==> config.mk <==
export PLATFORM = asap7
export DESIGN_NAME = cpu_run_ctrl_flat
export DESIGN_NICKNAME = d
export VERILOG_FILES = /design/src/rtl/cpu_ctrl_pkg.sv /design/src/rtl/cpu_run_ctrl_if.sv /design/src/rtl/cpu_run_ctrl_div.sv /design/src/rtl/cpu_run_ctrl.sv /design/src/flat_wrapper.sv
export SDC_FILE = /design/constraint.sdc
export NUM_CORES = 1
export LEC_CHECK = 0
export ABC_AREA = 1
export BUFFER_PORTS_ARGS = -buffer_cell BUFx3_ASAP7_75t_R
export CAP_MARGIN = 20
export CORE_MARGIN = 3
export CORE_UTILIZATION = 35
export CORNER = TC
export CTS_BUF_LIST = BUFx8_ASAP7_75t_R
export DETAILED_ROUTE_END_ITERATION = 10
export PLACE_DENSITY = 0.52
export SYNTH_ARGS = -nofsm -noshare
export SYNTH_HDL_FRONTEND = slang
export SYNTH_SLANG_ARGS = --single-unit
export TNS_END_PERCENT = 5
==> constraint.sdc <==
# times in ps, capacitances in fF
create_clock -name clk -period 400 [get_ports clk]
set_clock_uncertainty 15 [all_clocks]
set_input_delay 40 -clock clk [delete_from_list [all_inputs] [get_ports clk]]
set_output_delay 40 -clock clk [all_outputs]
set_load 1 [all_outputs]
==> src/rtl/cpu_ctrl_pkg.sv <==
// Shared definitions for the CPU run-control block: run states,
// default zone codes and the speed-level width helper.
package cpu_ctrl_pkg;

    // Run states; the encoding is visible on cpu_state.
    typedef enum logic [1:0] {
        ST_UI    = 2'd0,
        ST_RUN   = 2'd1,
        ST_PAUSE = 2'd2,
        ST_HALT  = 2'd3
    } run_state_t;

    // Default zone codes produced by the mouse zone selector.
    localparam int DEF_ZONE_SPEED = 1;
    localparam int DEF_ZONE_START = 5;
    localparam int DEF_ZONE_STEP  = 6;
    localparam int DEF_ZONE_RESET = 7;
    localparam int DEF_ZONE_STOP  = 8;

    // Width of the speed-level field; at least one bit.
    function automatic int speed_w(input int num_speeds);
        return (num_speeds > 2) ? $clog2(num_speeds) : 1;
    endfunction

endpackage

==> src/rtl/cpu_run_ctrl_if.sv <==
// Bundle of selector, CPU and breakpoint signals around cpu_run_ctrl.
// sel_valid qualifies sel_zone for exactly one cycle; there is no ready,
// every pulse is consumed in the cycle it is seen.
interface cpu_run_ctrl_if #(
    parameter int ZONE_W     = 6,
    parameter int PC_W       = 5,
    parameter int NUM_SPEEDS = 4
);
    import cpu_ctrl_pkg::*;

    localparam int SPD_W = speed_w(NUM_SPEEDS);

    logic              sel_valid;
    logic [ZONE_W-1:0] sel_zone;
    logic [PC_W-1:0]   pc;
    logic              cpu_error;
    logic              bp_en;
    logic [PC_W-1:0]   bp_addr;
    logic              cpu_tick;
    logic              cpu_run;
    logic              mem_reset;
    logic [1:0]        cpu_state;
    logic [SPD_W-1:0]  speed_lvl;
    logic              bp_hit;

    // Selector/CPU side: drives commands and CPU status, observes control.
    modport master (
        output sel_valid, sel_zone, pc, cpu_error, bp_en, bp_addr,
        input  cpu_tick, cpu_run, mem_reset, cpu_state, speed_lvl, bp_hit
    );

    // Run-control side.
    modport slave (
        input  sel_valid, sel_zone, pc, cpu_error, bp_en, bp_addr,
        output cpu_tick, cpu_run, mem_reset, cpu_state, speed_lvl, bp_hit
    );

endinterface

==> src/rtl/cpu_run_ctrl_div.sv <==
// Execute-tick divider: period = BASE_PERIOD >> speed_lvl. Counts only
// while run is high; clr or a dropped run restarts the period from zero.
module tick_divider
    import cpu_ctrl_pkg::*;
#(
    parameter int BASE_PERIOD = 50000000,
    parameter int NUM_SPEEDS  = 4,
    localparam int SPD_W      = speed_w(NUM_SPEEDS)
) (
    input  logic             clk,
    input  logic             reset,
    input  logic             run,
    input  logic             clr,
    input  logic [SPD_W-1:0] speed_lvl,
    output logic             tick
);
    localparam int CNT_W = $clog2(BASE_PERIOD);

    logic [CNT_W-1:0] count;
    logic [31:0]      period_m1;

    assign period_m1 = (32'(BASE_PERIOD) >> speed_lvl) - 32'd1;
    assign tick      = run && (32'(count) == period_m1);

    // Period counter: wraps on a tick, held at zero whenever not running.
    always_ff @(posedge clk) begin
        if (reset || clr || !run || tick) begin
            count <= '0;
        end else begin
            count <= count + CNT_W'(1);
        end
    end

endmodule

==> src/rtl/cpu_run_ctrl.sv <==
// Run-control engine: decodes zone-selection pulses into commands and
// sequences UI/RUN/PAUSE/HALT, with breakpoint, error halt and stepping.
// Event priority within a cycle: reset > cpu_error > breakpoint > command.
module cpu_run_ctrl
    import cpu_ctrl_pkg::*;
#(
    parameter int ZONE_W      = 6,
    parameter int PC_W        = 5,
    parameter int NUM_SPEEDS  = 4,
    parameter int BASE_PERIOD = 50000000,
    parameter int ZONE_SPEED  = DEF_ZONE_SPEED,
    parameter int ZONE_START  = DEF_ZONE_START,
    parameter int ZONE_STEP   = DEF_ZONE_STEP,
    parameter int ZONE_RESET  = DEF_ZONE_RESET,
    parameter int ZONE_STOP   = DEF_ZONE_STOP
) (
    input logic           clk,
    input logic           reset,
    cpu_run_ctrl_if.slave bus
);
    localparam int SPD_W = speed_w(NUM_SPEEDS);

    run_state_t       state;
    logic [SPD_W-1:0] speed_lvl;
    logic             bp_hit;
    logic             bp_armed;
    logic             cpu_tick;
    logic             mem_reset;

    logic cmd_start, cmd_stop, cmd_step, cmd_reset, cmd_speed;
    logic in_run, err_halt, pc_at_bp, bp_trig, go_ui, stay_run;
    logic div_clr, div_tick;

    assign cmd_start = bus.sel_valid && (bus.sel_zone == ZONE_W'(ZONE_START));
    assign cmd_stop  = bus.sel_valid && (bus.sel_zone == ZONE_W'(ZONE_STOP));
    assign cmd_step  = bus.sel_valid && (bus.sel_zone == ZONE_W'(ZONE_STEP));
    assign cmd_reset = bus.sel_valid && (bus.sel_zone == ZONE_W'(ZONE_RESET));
    assign cmd_speed = bus.sel_valid && (bus.sel_zone == ZONE_W'(ZONE_SPEED));

    assign in_run   = (state == ST_RUN);
    assign err_halt = bus.cpu_error && (in_run || state == ST_PAUSE);
    assign pc_at_bp = (PC_W'(bus.pc) == PC_W'(bus.bp_addr));
    assign bp_trig  = in_run && bus.bp_en && bp_armed && pc_at_bp;
    // RESET from any non-UI state, unless an error or breakpoint wins.
    assign go_ui    = cmd_reset && (state != ST_UI) && !err_halt && !bp_trig;
    // Still in RUN after this edge: only then may a divider tick go out.
    assign stay_run = in_run && !err_halt && !bp_trig && !cmd_stop && !go_ui;
    assign div_clr  = stay_run && cmd_speed;

    tick_divider #(
        .BASE_PERIOD (BASE_PERIOD),
        .NUM_SPEEDS  (NUM_SPEEDS)
    ) u_div (
        .clk       (clk),
        .reset     (reset),
        .run       (stay_run),
        .clr       (div_clr),
        .speed_lvl (speed_lvl),
        .tick      (div_tick)
    );

    // Run-state machine with registered control outputs.
    always_ff @(posedge clk) begin
        if (reset) begin
            state     <= ST_UI;
            speed_lvl <= '0;
            bp_hit    <= 1'b0;
            bp_armed  <= 1'b1;
            cpu_tick  <= 1'b0;
            mem_reset <= 1'b0;
        end else begin
            cpu_tick  <= 1'b0;
            mem_reset <= 1'b0;
            if (!pc_at_bp) begin
                bp_armed <= 1'b1;
            end
            if (go_ui) begin
                state     <= ST_UI;
                mem_reset <= 1'b1;
                speed_lvl <= '0;
                bp_hit    <= 1'b0;
            end else begin
                case (state)
                    ST_UI: begin
                        if (cmd_start) state <= ST_RUN;
                    end
                    ST_RUN: begin
                        if (err_halt) begin
                            state <= ST_HALT;
                        end else if (bp_trig) begin
                            state    <= ST_PAUSE;
                            bp_hit   <= 1'b1;
                            bp_armed <= 1'b0;
                        end else if (cmd_stop) begin
                            state     <= ST_PAUSE;
                            speed_lvl <= '0;
                        end else begin
                            cpu_tick <= div_tick;
                            if (cmd_speed) speed_lvl <= speed_lvl + SPD_W'(1);
                        end
                    end
                    ST_PAUSE: begin
                        if (err_halt) begin
                            state <= ST_HALT;
                        end else if (cmd_start) begin
                            state  <= ST_RUN;
                            bp_hit <= 1'b0;
                        end else if (cmd_step) begin
                            cpu_tick <= 1'b1;
                        end else if (cmd_speed) begin
                            speed_lvl <= speed_lvl + SPD_W'(1);
                        end
                    end
                    default: ;
                endcase
            end
        end
    end

    assign bus.cpu_tick  = cpu_tick;
    assign bus.cpu_run   = in_run;
    assign bus.mem_reset = mem_reset;
    assign bus.cpu_state = state;
    assign bus.speed_lvl = speed_lvl;
    assign bus.bp_hit    = bp_hit;

endmodule

==> src/flat_wrapper.sv <==
// flat-port wrapper written by rule: the top's interface ports become plain ports
module cpu_run_ctrl_flat import cpu_ctrl_pkg::*;
#(
    parameter int ZONE_W      = 6,
    parameter int PC_W        = 5,
    parameter int NUM_SPEEDS  = 4,
    parameter int BASE_PERIOD = 50000000,
    parameter int ZONE_SPEED  = DEF_ZONE_SPEED,
    parameter int ZONE_START  = DEF_ZONE_START,
    parameter int ZONE_STEP   = DEF_ZONE_STEP,
    parameter int ZONE_RESET  = DEF_ZONE_RESET,
    parameter int ZONE_STOP   = DEF_ZONE_STOP
)
  (clk, reset, bus_sel_valid, bus_sel_zone, bus_pc, bus_cpu_error, bus_bp_en, bus_bp_addr, bus_cpu_tick, bus_cpu_run, bus_mem_reset, bus_cpu_state, bus_speed_lvl, bus_bp_hit);
  cpu_run_ctrl_if #(.ZONE_W(ZONE_W), .PC_W(PC_W), .NUM_SPEEDS(NUM_SPEEDS)) bus_i ();
  input logic clk;
  input logic reset;
  input wire logic [$bits(bus_i.sel_valid)-1:0] bus_sel_valid;
  input wire logic [$bits(bus_i.sel_zone)-1:0] bus_sel_zone;
  input wire logic [$bits(bus_i.pc)-1:0] bus_pc;
  input wire logic [$bits(bus_i.cpu_error)-1:0] bus_cpu_error;
  input wire logic [$bits(bus_i.bp_en)-1:0] bus_bp_en;
  input wire logic [$bits(bus_i.bp_addr)-1:0] bus_bp_addr;
  output wire logic [$bits(bus_i.cpu_tick)-1:0] bus_cpu_tick;
  output wire logic [$bits(bus_i.cpu_run)-1:0] bus_cpu_run;
  output wire logic [$bits(bus_i.mem_reset)-1:0] bus_mem_reset;
  output wire logic [$bits(bus_i.cpu_state)-1:0] bus_cpu_state;
  output wire logic [$bits(bus_i.speed_lvl)-1:0] bus_speed_lvl;
  output wire logic [$bits(bus_i.bp_hit)-1:0] bus_bp_hit;
  assign bus_i.sel_valid = bus_sel_valid;
  assign bus_i.sel_zone = bus_sel_zone;
  assign bus_i.pc = bus_pc;
  assign bus_i.cpu_error = bus_cpu_error;
  assign bus_i.bp_en = bus_bp_en;
  assign bus_i.bp_addr = bus_bp_addr;
  assign bus_cpu_tick = bus_i.cpu_tick;
  assign bus_cpu_run = bus_i.cpu_run;
  assign bus_mem_reset = bus_i.mem_reset;
  assign bus_cpu_state = bus_i.cpu_state;
  assign bus_speed_lvl = bus_i.speed_lvl;
  assign bus_bp_hit = bus_i.bp_hit;
  cpu_run_ctrl #(.ZONE_W(ZONE_W), .PC_W(PC_W), .NUM_SPEEDS(NUM_SPEEDS), .BASE_PERIOD(BASE_PERIOD), .ZONE_SPEED(ZONE_SPEED), .ZONE_START(ZONE_START), .ZONE_STEP(ZONE_STEP), .ZONE_RESET(ZONE_RESET), .ZONE_STOP(ZONE_STOP)) u_core (.clk(clk), .reset(reset), .bus(bus_i));
endmodule
Word-level counts from Yosys, hierarchy flattened
Index checks and enable logic that the tools add are counted. Widths: inputs -> output; s select.

Add/sub/neg operators: 3. Multiplexer cells: 32. Equal/unequal tests: 17. Shift-type cells: 1. Reduce and logical (&&, ||, !) cells: 35.

Operators with widths (count): $eq 26x32->1 (1); $shr 26x2->32 const A (1); $sub 32x1->32 const B (1); $add 26x1->26 const B (1); $mux 2 (12); $eq 6x3->1 const B (3); $logic_and 1x1->1 (18); $mux 1 (16); $ne 2x2->1 const B (6); $eq 6x1->1 const B (1); $eq 6x4->1 const B (1); $pmux 2 s3 (1); $reduce_and 6->1 (1); $eq 5x5->1 (1); $logic_not 1->1 (5); $reduce_and 5->1 (1); $logic_or 1x1->1 (4); $ne 4x3->1 const B (1); $pmux 1 s2 (2); $pmux 2 s2 (1); $reduce_bool 2->1 (2); $reduce_bool 3->1 (1); $add 2x1->2 const B (1); $eq 2x1->1 const B (1); other kinds (5) (5).

Register bits after elaboration: 34. Bits of input ports: 21. Logic and storage cells: 95.

Logic depth before layout (Yosys ltp)
Gate-level depths: netlist of run 1.

Word-level depth: 13. Mapped depth: 11. Mapped depth without buffers: 10.

Hierarchy
From an unflattened synthesis of run 1, not the netlist that was laid out.

Cell total of the unflattened synthesis: 325. Area, all modules: 39.526 µm².

Modules (own cells, without submodules): tick_divider (cells an instance 203, times used 1, area each 25.267 µm²); cpu_run_ctrl (cells an instance 122, times used 1, area each 14.259 µm²).

Worst setup path after synthesis of run 1
No wires, ideal clock.

Kind: register to register. From: register u_core.speed_lvl[1], in the netlist u_core.bus.speed_lvl[1]. To: register u_core.u_div.count[10]. Arrival: 279.6 ps. Data required time: 364.8 ps. Stages on the path, launching flop included: 12. Buffers on the path: 2. Setup slack: 85.2 ps. Period minus slack after synthesis: 314.8 ps. Cell sequence: DFFHQNx1 BUFx4f NAND2x1 INVx1 AOI21x1 INVx1 OAI21x1 NOR2x1 AOI21x1 NAND3x2 BUFx12f NOR2x2.

Longest elaborated chain between the ends: 5.

RTL lines: start: declaration (RTL line cpu_run_ctrl.sv:24) `logic [SPD_W-1:0] speed_lvl;`; start signal: assignment (RTL line cpu_run_ctrl.sv:99) `if (cmd_speed) speed_lvl <= speed_lvl + SPD_W'(1);`; start signal: assignment (RTL line cpu_run_ctrl.sv:111) `speed_lvl <= speed_lvl + SPD_W'(1);`; $shr 26x2->32 (RTL line cpu_run_ctrl_div.sv:22) `assign period_m1 = (32'(BASE_PERIOD) >> speed_lvl) - 32'd1;`; $sub 32x1->32 (RTL line cpu_run_ctrl_div.sv:22); $eq 26x32->1 (RTL line cpu_run_ctrl_div.sv:23) `assign tick = run && (32'(count) == period_m1);`; $logic_and 1x1->1 (RTL line cpu_run_ctrl_div.sv:23); $logic_or 1x1->1 (RTL line cpu_run_ctrl_div.sv:27) `if (reset || clr || !run || tick) begin`; end signal: assignment (RTL line cpu_run_ctrl_div.sv:30) `count <= count + CNT_W'(1);`; end: declaration (RTL line cpu_run_ctrl_div.sv:19) `logic [CNT_W-1:0] count;`.

Every way passes these cells. A chain may end at the register's enable or synchronous reset.

Worst setup path after layout of run 1
From: register u_core.speed_lvl[1], in the netlist u_core.bus.speed_lvl[1]. To: register u_core.u_div.count[8].

The elaborated chain is that of the path after synthesis.

==> results of run 1 <==
metrics by stage:
step	worst slack (ps)	hold slack, ps
2_1_floorplan	85.2	22.4
3_3_place_gp	41.5	42.1
3_5_place_dp	42.0	41.7
4_1_cts	46.5	4.34
5_1_grt	29.7	5.70
6_report	47.7	4.76
layer usage:
metal	part of all wire	GRT usage	wire (um)	vias up
M3	0.42	0.0531	301	63
M5	0.047	0.0122	34	0
M1	-	-	-	1072
M6	0	0	0	0
M7	0	0	0	-
M2	0.45	0.0726	322	1326
M4	0.089	0.0185	64	21
power by group:
| part | total [mW] | switching, mW | internal (mW) | leakage, nW |
|---|---|---|---|---|
| Combinational | 0.0749 | 0.0441 | 0.0308 | 31.6 |
| Sequential | 0.112 | 0.00534 | 0.107 | 7.44 |
| Clock | 0.0852 | 0.0393 | 0.0459 | 1.48 |
state kept, by name, indices dropped and copies added, names as in the netlist:
register	flops
u_core.bus.cpu_state	2
u_core.bp_armed	1
u_core.u_div.count	26
u_core.bus.cpu_tick	1
u_core.bus.bp_hit	1
u_core.bus.speed_lvl	2
u_core.bus.mem_reset	1
Yosys cell counts (all sizes together):
cell     n
AND3     9
AOI211   1
AO21    10
NOR2    76
OR3      1
NAND2   44
NAND3   16
AND5     1
NOR3     4
OAI21   12
DFFHQN  34
OA21     3
XOR2    24
XNOR2    7
INV     52
OAI22    1
AND2     8
AND4     3
AOI21   14
BUF      8
kinds of logic after synthesis:
| group | count (synthesis) |
|---|---|
| DFF | 34 |
| AOI/OAI and AO/OA | 41 |
| and+or+nand+nor | 162 |
| xor gates and xnor gates | 31 |
| buffers and inverters | 60 |
layout make-up:
cell class                 count  area [um^2]  share of cell area
tap                           76         2.22              0.0482
timing repair buffer          35         3.22              0.0701
inverter                      52         2.42              0.0527
multi-input combinational    234         27.0               0.589
clock buffer                   5        0.875              0.0190
sequential                    34         9.91               0.216
clock inverter                 3        0.248             0.00540
worst max path at each step:
stage                                                   end
after floorplan           u_core.u_div.count[10]$_SDFF_PP0_
after global placement     u_core.u_div.count[8]$_SDFF_PP0_
after detailed placement   u_core.u_div.count[8]$_SDFF_PP0_
after CTS                  u_core.u_div.count[8]$_SDFF_PP0_
after global routing       u_core.u_div.count[6]$_SDFF_PP0_
final                      u_core.u_div.count[8]$_SDFF_PP0_
worst max-delay path, stage by stage, from the launching register on:
cell and delay [ps]:
DFFHQNx1 81, BUFx3 42, NAND2x2 21, XOR2x2 33
NAND3x1 18, NOR2x1 17, AOI21x1 21, NAND3x2 34
BUFx3 43, NOR2x2 12
==> out/metrics.yaml, run 1 <==
status: "finished clean"
grt_max_degree: 13
dpl.hpwl_um: 629
firstDrtPassIters: 3
yosys-top-cells-area: "DFFHQNx1 (25%), NOR2x1 (12%), XOR2x2 (9.5%)"
core_area_um2: 110
worstHoldPathType: "in2reg"
die_y_um: 16.8
fp.dieArea_um2: 281
final_cell_mix: "NOR2x1 (55), INVx1 (46), NAND2x1 (41), DFFHQNx1 (34), BUFx3 (31)"
synth_comb_area_leader: "simple AND/OR/NAND/NOR gates"
whs_path_depth: 3
cp.required_ps: 421
gp_congestion: 0.531
timing.rr.start: "u_core.bus.speed_lvl[1]$_SDFFE_PP0P_"
yosysTopAreaCellShare: 0.245
r2r_cells: 9
syn_to_final_growth_pct: 13.6
period_share: 0.881
peakVddDrop_mv: 2.19
worstPathMaxFanout: 10
setup_violations: 0
grt.total_usage: 0.0317
n_fill_cell: 559
cts_tree: "built"
grt_pass1_wl_um: 1150
yosys.area_share.simple: 0.434
slew_headroom: 0.747
power.total_mw: 0.272
max_cap_violations: 0
worstPathArrival_ps: 373
fmax_mhz: 2840
rows: 38
drtAntennaViolNets: 0
regToRegSetupSlack_ps: 48
clkSinkCount: 34
avgViaCountPerCell: 5.65
synth-seq-cells: 34
synth_cells: 328
htree_levels: 2
postCtsHoldBufs: 1
critPathKind: "reg2reg"
drt_iter0_markers: 14
dpl.cell_count: 430
power_density_mw_per_mm2: 5920
numCtsBuffers: 5
fin_area_um2: 45.9
worstHoldStart: "reset"
syn-cell-area_um2: 40.5
cts_resized: 0
drc: 0
diodes: 0
syn-num-nets: 349
mostFrequentLayoutCell: "NOR2x1"
leakage_nw: 40.5
min_period_ps: 352
layout.cells.non_filler: 439
nNetsFinal: 383
avgSynthCellArea_um2: 0.123
globalRouteOverflowTotal: 0
chipWidth_um: 16.8
clkTransAtPathRegs_ps: 15
tightest_slew_ps: 81.1
crit_start: "u_core.bus.speed_lvl[1]$_SDFFE_PP0P_"
ios: 29
initial_core_util: 0.369
crit_path_start_kind: "flop"
io_buffers: 28
ys_seq_area_frac: 0.245
yosysUniqueCellTypes: 30
yosys_warnings: 1
grt_pass1_vias: 2371
finalHoldViolations: 0
fin_setup_tns_ps: 0
hold_path_end: "u_core.bus.mem_reset$_SDFF_PP0_"
cts_setup_buffers: 0
synth_top_area_cell: "DFFHQNx1"
rsz0062_at_grt: "false"
yosys.area_share.adder: 0
drive_gt1_frac: 0.325
synth_compound_area_frac: 0.112
synth_xor_area_frac: 0.123
wl_per_cell_um: 1.65
routed_wl_um: 723
end_kind: "flop"
fin_util: 0.419
clock_path_buffers: 2
clkLatencyLatePin_ps: 49
vias: 2482
post_dp_cell_area_um2: 44.7
drv_slew: 0
r2r-end: "u_core.u_div.count[8]$_SDFF_PP0_"
root_buffer: "BUFx8"
Note: power is estimated with default switching activity, not from simulation.
==> run 2: changes to the inputs <==
- REMOVE_ABC_BUFFERS: not set -> 1
- SLEW_MARGIN: not set -> 20
==> run 2 against run 1 <==
Compared with the run above: utilization shrank 0.11 points; cell area is 0.25% lower; combinational power rose by 0.5%; non-clock buffer count fell by 1; flip-flop and latch count unchanged; clock-buffer cell count is 1 higher; critical endpoint is now u_core.u_div.count[20]$_SDFF_PP0_; largest power group unchanged.
==> out/metrics.yaml, run 2 (same netlist as run 1, synthesis figures left out) <==
die_y_um: 16.8
cts_setup_buffers: 0
grt_pass1_vias: 2463
layout.cells.non_filler: 438
hold_path_end: "u_core.bus.mem_reset$_SDFF_PP0_"
drtAntennaViolNets: 0
regToRegSetupSlack_ps: 61
worstPathArrival_ps: 368
p_switching_mw: 0.0863
gp_congestion: 0.555
timing.final.ws_setup_ps: 60.5
r2r-end: "u_core.u_div.count[20]$_SDFF_PP0_"
fmax_mhz: 2950
cpMostUsedCell: "AOI21x1"
critical-path-max-stage-delay_ps: 80
dpl.cell_count: 429
dpl.hpwl_um: 638
min_period_ps: 339
r2r_cells: 9
mostFrequentLayoutCell: "NOR2x1"
drive_gt1_frac: 0.320
drc: 0
grt_util_m3: 0.0668
fin_setup_tns_ps: 0
routed_wl_um: 739
worstHoldPathType: "in2reg"
m2_usage: 0.0676
cts_tree: "built"
clkSinkCount: 34
crit_path_start_kind: "flop"
fin_util: 0.418
wl_per_cell_um: 1.69
grt_util_m4: 0.0103
p_int_mw: 0.189
fin_area_um2: 45.8
rsz0062_at_grt: "false"
globalRouteOverflowTotal: 0
post_dp_cell_area_um2: 44.6
largest_reg_flops: 26
slowest_stage: "DFFHQNx1"
dpl_worst_slack_ps: 57.2
power_density_mw_per_mm2: 6010
max_cap_violations: 0
timing.rr.start: "u_core.bus.cpu_state[0]$_SDFFE_PP0P_"
grt.total_usage: 0.0324
cpLargestDelayFamily: "simple AND/OR/NAND/NOR gates"
clkLatencyLatePin_ps: 48
path_buf_inv: 2
root_buffer: "BUFx8"
drt_iter0_markers: 24
ios: 29
clock_path_buffers: 2
syn_to_final_growth_pct: 13.3
avgViaCountPerCell: 5.65
tightest_slew_ps: 78.0
hold_ws_ps: 5.29
largest-register: "u_core.u_div.count"
clkTransAtPathRegs_ps: 16
grt_max_degree: 13
whs_path_depth: 3
firstDrtPassIters: 2
initial_core_util: 0.369
htree_levels: 2
nNetsFinal: 382
diodes: 0
critPathKind: "reg2reg"
core_area_um2: 110
worstPathMaxFanout: 9
cp.required_ps: 428
end_kind: "flop"
pwr-share-comb: 0.273
power.total_mw: 0.276
io_buffers: 28
finalHoldViolations: 0
leakage_nw: 40.2
rows: 38
setup_violations: 0
top_usage_layer: "M2"
status: "finished clean"
drv_slew: 0
cp_num_cells: 9
p_sw_frac: 0.313
power.share.sequential: 0.407
worstHoldStart: "reset"
vias: 2476
peakVddDrop_mv: 1.71
final_cell_mix: "NOR2x1 (55), INVx1 (47), NAND2x1 (41), DFFHQNx1 (34), BUFx3 (31)"
pwr-share-clk: 0.320
chipWidth_um: 16.8
period_share: 0.849
fp.dieArea_um2: 281
slew_headroom: 0.756
numCtsBuffers: 5
path_cells: "INVx4, NAND2x2, NAND2x1, AND2x4, AOI21x1, AOI21x1, NAND3x2, BUFx6f, NOR2x2"
grt_pass1_wl_um: 1190
run 2: tightest hold or removal path: cells and delay by family:
family	cells	cell delay (ps)
AND/OR/NAND/NOR	1	10
buffers and inverters	2	31
run 2: timing repair:
| item | CTS | global route |
|---|---|---|
| gates resized for setup | 0 | 0 |
| hold buffers | 1 | 0 |
| endpoints found under the hold margin | 2 | 0 |
run 2: routing by layer:
metal  vias up  wire, um
M7           -         0
M6           0         0
M5           0        41
M4          32        33
M3          77       366
M2        1298       298
M1        1069         -
run 2: worst max path at each step:
stage,from,to
floorplan,u_core.bus.speed_lvl[0]$_SDFFE_PP0P_,u_core.u_div.count[0]$_SDFF_PP0_
global placement,u_core.bus.cpu_state[0]$_SDFFE_PP0P_,u_core.u_div.count[23]$_SDFF_PP0_
detailed placement,u_core.bus.speed_lvl[1]$_SDFFE_PP0P_,u_core.u_div.count[24]$_SDFF_PP0_
CTS,u_core.bus.cpu_state[0]$_SDFFE_PP0P_,u_core.u_div.count[21]$_SDFF_PP0_
global route,u_core.bus.cpu_state[0]$_SDFFE_PP0P_,u_core.u_div.count[20]$_SDFF_PP0_
finish,u_core.bus.cpu_state[0]$_SDFFE_PP0P_,u_core.u_div.count[20]$_SDFF_PP0_
run 2: layout make-up:
| cell class | instances | area, um^2 |
|---|---|---|
| fill | 594 | 63.9 |
| multi-input combinational | 234 | 27.0 |
| sequential | 34 | 9.91 |
| timing repair buffer | 34 | 3.08 |
| inverter | 52 | 2.42 |
| tap | 76 | 2.22 |
| clock buffer | 6 | 1.05 |
| clock inverter | 2 | 0.102 |
run 2: power groups by stage:
stage	registers (mW)	clock network, mW	logic [mW]
finish	0.112	0.0883	0.0753
global route	0.112	0.0928	0.0792
CTS	0.112	0.0898	0.0765
detailed placement	0.115	0	0.0762
global placement	0.115	0	0.0763
floorplan	0.115	0	0.0560
==> run 3: changes to the inputs <==
- clock period: 400 -> 340 ps (I/O delays scaled with it)
==> run 3 against run 2 <==
Compared with the run above: flip-flop and latch count unchanged; sequential share of layout area down 0.21 points; largest cell class unchanged; register-to-register slack worse by 42 ps; global-route usage up 0.12 points; sequential power up 18%; largest power group unchanged; highest routed layer unchanged; power up 17%; die area unchanged; worst setup slack worse by 42 ps.
==> out/metrics.yaml, run 3 (same netlist as run 1, synthesis figures left out) <==
status: "finished clean"
dpl.hpwl_um: 635
rows: 38
cpLargestDelayFamily: "simple AND/OR/NAND/NOR gates"
drt_iter0_markers: 38
fin_setup_tns_ps: 0
mostFrequentLayoutCell: "NOR2x1"
root_buffer: "BUFx8"
drtAntennaViolNets: 0
drv_slew: 0
fin_area_um2: 46.3
core_area_um2: 110
rsz0062_at_grt: "false"
worstHoldPathType: "in2reg"
slew_headroom: 0.760
path_cells: "BUFx3, NAND2x2, XOR2x2, NAND3x1, NOR2x1, AOI21x1, NAND3x2, BUFx6f, NOR2x2"
final_cell_mix: "NOR2x1 (55), INVx1 (46), NAND2x1 (41), BUFx3 (37), DFFHQNx1 (33)"
clkLatencyLatePin_ps: 48
tightest_slew_ps: 76.8
fp.dieArea_um2: 281
clkSinkCount: 34
cp_num_cells: 9
dpl.cell_count: 435
finalHoldViolations: 0
initial_core_util: 0.369
grt_pass1_vias: 2470
whs_path_depth: 4
gp_congestion: 0.547
slowest_stage: "DFFHQNx1"
avgViaCountPerCell: 5.66
htree_levels: 2
clkTransAtPathRegs_ps: 15
grt_pass1_wl_um: 1220
grt.total_usage: 0.0336
worstPathMaxFanout: 9
chipWidth_um: 16.8
crit_path_start_kind: "flop"
critPathKind: "reg2reg"
period_share: 0.944
power.total_mw: 0.322
numCtsBuffers: 5
grt_max_degree: 10
cp.required_ps: 360
ios: 29
largest_reg_flops: 26
nNetsFinal: 389
worstPathArrival_ps: 342
end_kind: "flop"
wl_per_cell_um: 1.67
layout.cells.non_filler: 443
drive_gt1_frac: 0.335
critical-path-max-stage-delay_ps: 69
post_dp_cell_area_um2: 45.1
vias: 2508
syn_to_final_growth_pct: 14.5
die_y_um: 16.8
min_period_ps: 321
firstDrtPassIters: 2
leakage_nw: 41.4
io_buffers: 28
path_buf_inv: 2
largest-register: "u_core.u_div.count"
diodes: 0
clock_path_buffers: 2
power_density_mw_per_mm2: 6950
peakVddDrop_mv: 2.48
setup_violations: 0
max_cap_violations: 0
fmax_mhz: 3110
routed_wl_um: 741
r2r_cells: 9
globalRouteOverflowTotal: 0
drc: 0
cts_tree: "built"
## run 3: cell types whose count changed in the layout (fill, tap and decap cells not counted)
cell      delta
BUFx2        +1
BUFx3        +6
DFFHQNx1     -1
DFFHQNx2     +1
INVx1        -1
INVx2        -1
## run 3: worst paths after layout
kind                                                      startpoint  slack (ps)                                end
worst min register to register            u_core.bp_armed$_SDFF_PP1_          50         u_core.bp_armed$_SDFF_PP1_
worst min-delay path                                           reset          10         u_core.bp_armed$_SDFF_PP1_
worst max-delay path            u_core.bus.speed_lvl[1]$_SDFFE_PP0P_          19  u_core.u_div.count[20]$_SDFF_PP0_
worst max register to register  u_core.bus.speed_lvl[1]$_SDFFE_PP0P_          19  u_core.u_div.count[20]$_SDFF_PP0_
## run 3: timing repair
| action | in CTS | in global routing |
|---|---|---|
| setup buffers | 0 | 0 |
| setup endpoints to repair | 0 | 2 |
| hold buffers | 2 | 0 |
| endpoints found under the hold margin | 2 | 0 |
| gates resized for setup | 0 | 1 |
## run 3: per-stage QoR
stage	util	worst slack [ps]	hold slack (ps)
global placement	0.411	13.9	36.7
finish	0.422	18.9	10.0
global route	0.422	10.9	9.02
detailed placement	0.411	12.5	36.9
CTS	0.422	13.6	8.69
floorplan	-	-54.0	16.4
## run 3: cell type report
type / count / area [um^2]
repair buffers: 41 / 3.67
clock buffers: 6 / 1.05
multi-input cells: 234 / 27.0
well taps: 76 / 2.22
flip-flops and latches: 34 / 9.93
fillers: 574 / 63.4
inverters: 52 / 2.42
## run 3: worst register-to-register path: stages, from the launching register on
cell and delay (ps):
DFFHQNx1 69, BUFx3 42, NAND2x2 25, XOR2x2 34, NAND3x1 18, NOR2x1 17, AOI21x1 21, NAND3x2 20
BUFx6f 33, NOR2x2 15
## run 3: where the power goes
| part | internal (mW) | total, mW | switching, mW |
|---|---|---|---|
| clock | 0.0598 | 0.0999 | 0.0401 |
| sequential | 0.126 | 0.132 | 0.00626 |
| combinational | 0.0371 | 0.0900 | 0.0529 |
## run 3: per-layer routing
layer | track usage | up-vias | wire, um
M7 | 0 | - | 0
M5 | 0.0125 | 0 | 38
M4 | 0.0113 | 34 | 34
M3 | 0.0668 | 81 | 364
M1 | - | 1081 | -
M2 | 0.0724 | 1312 | 304
M6 | 0 | 0 | 0
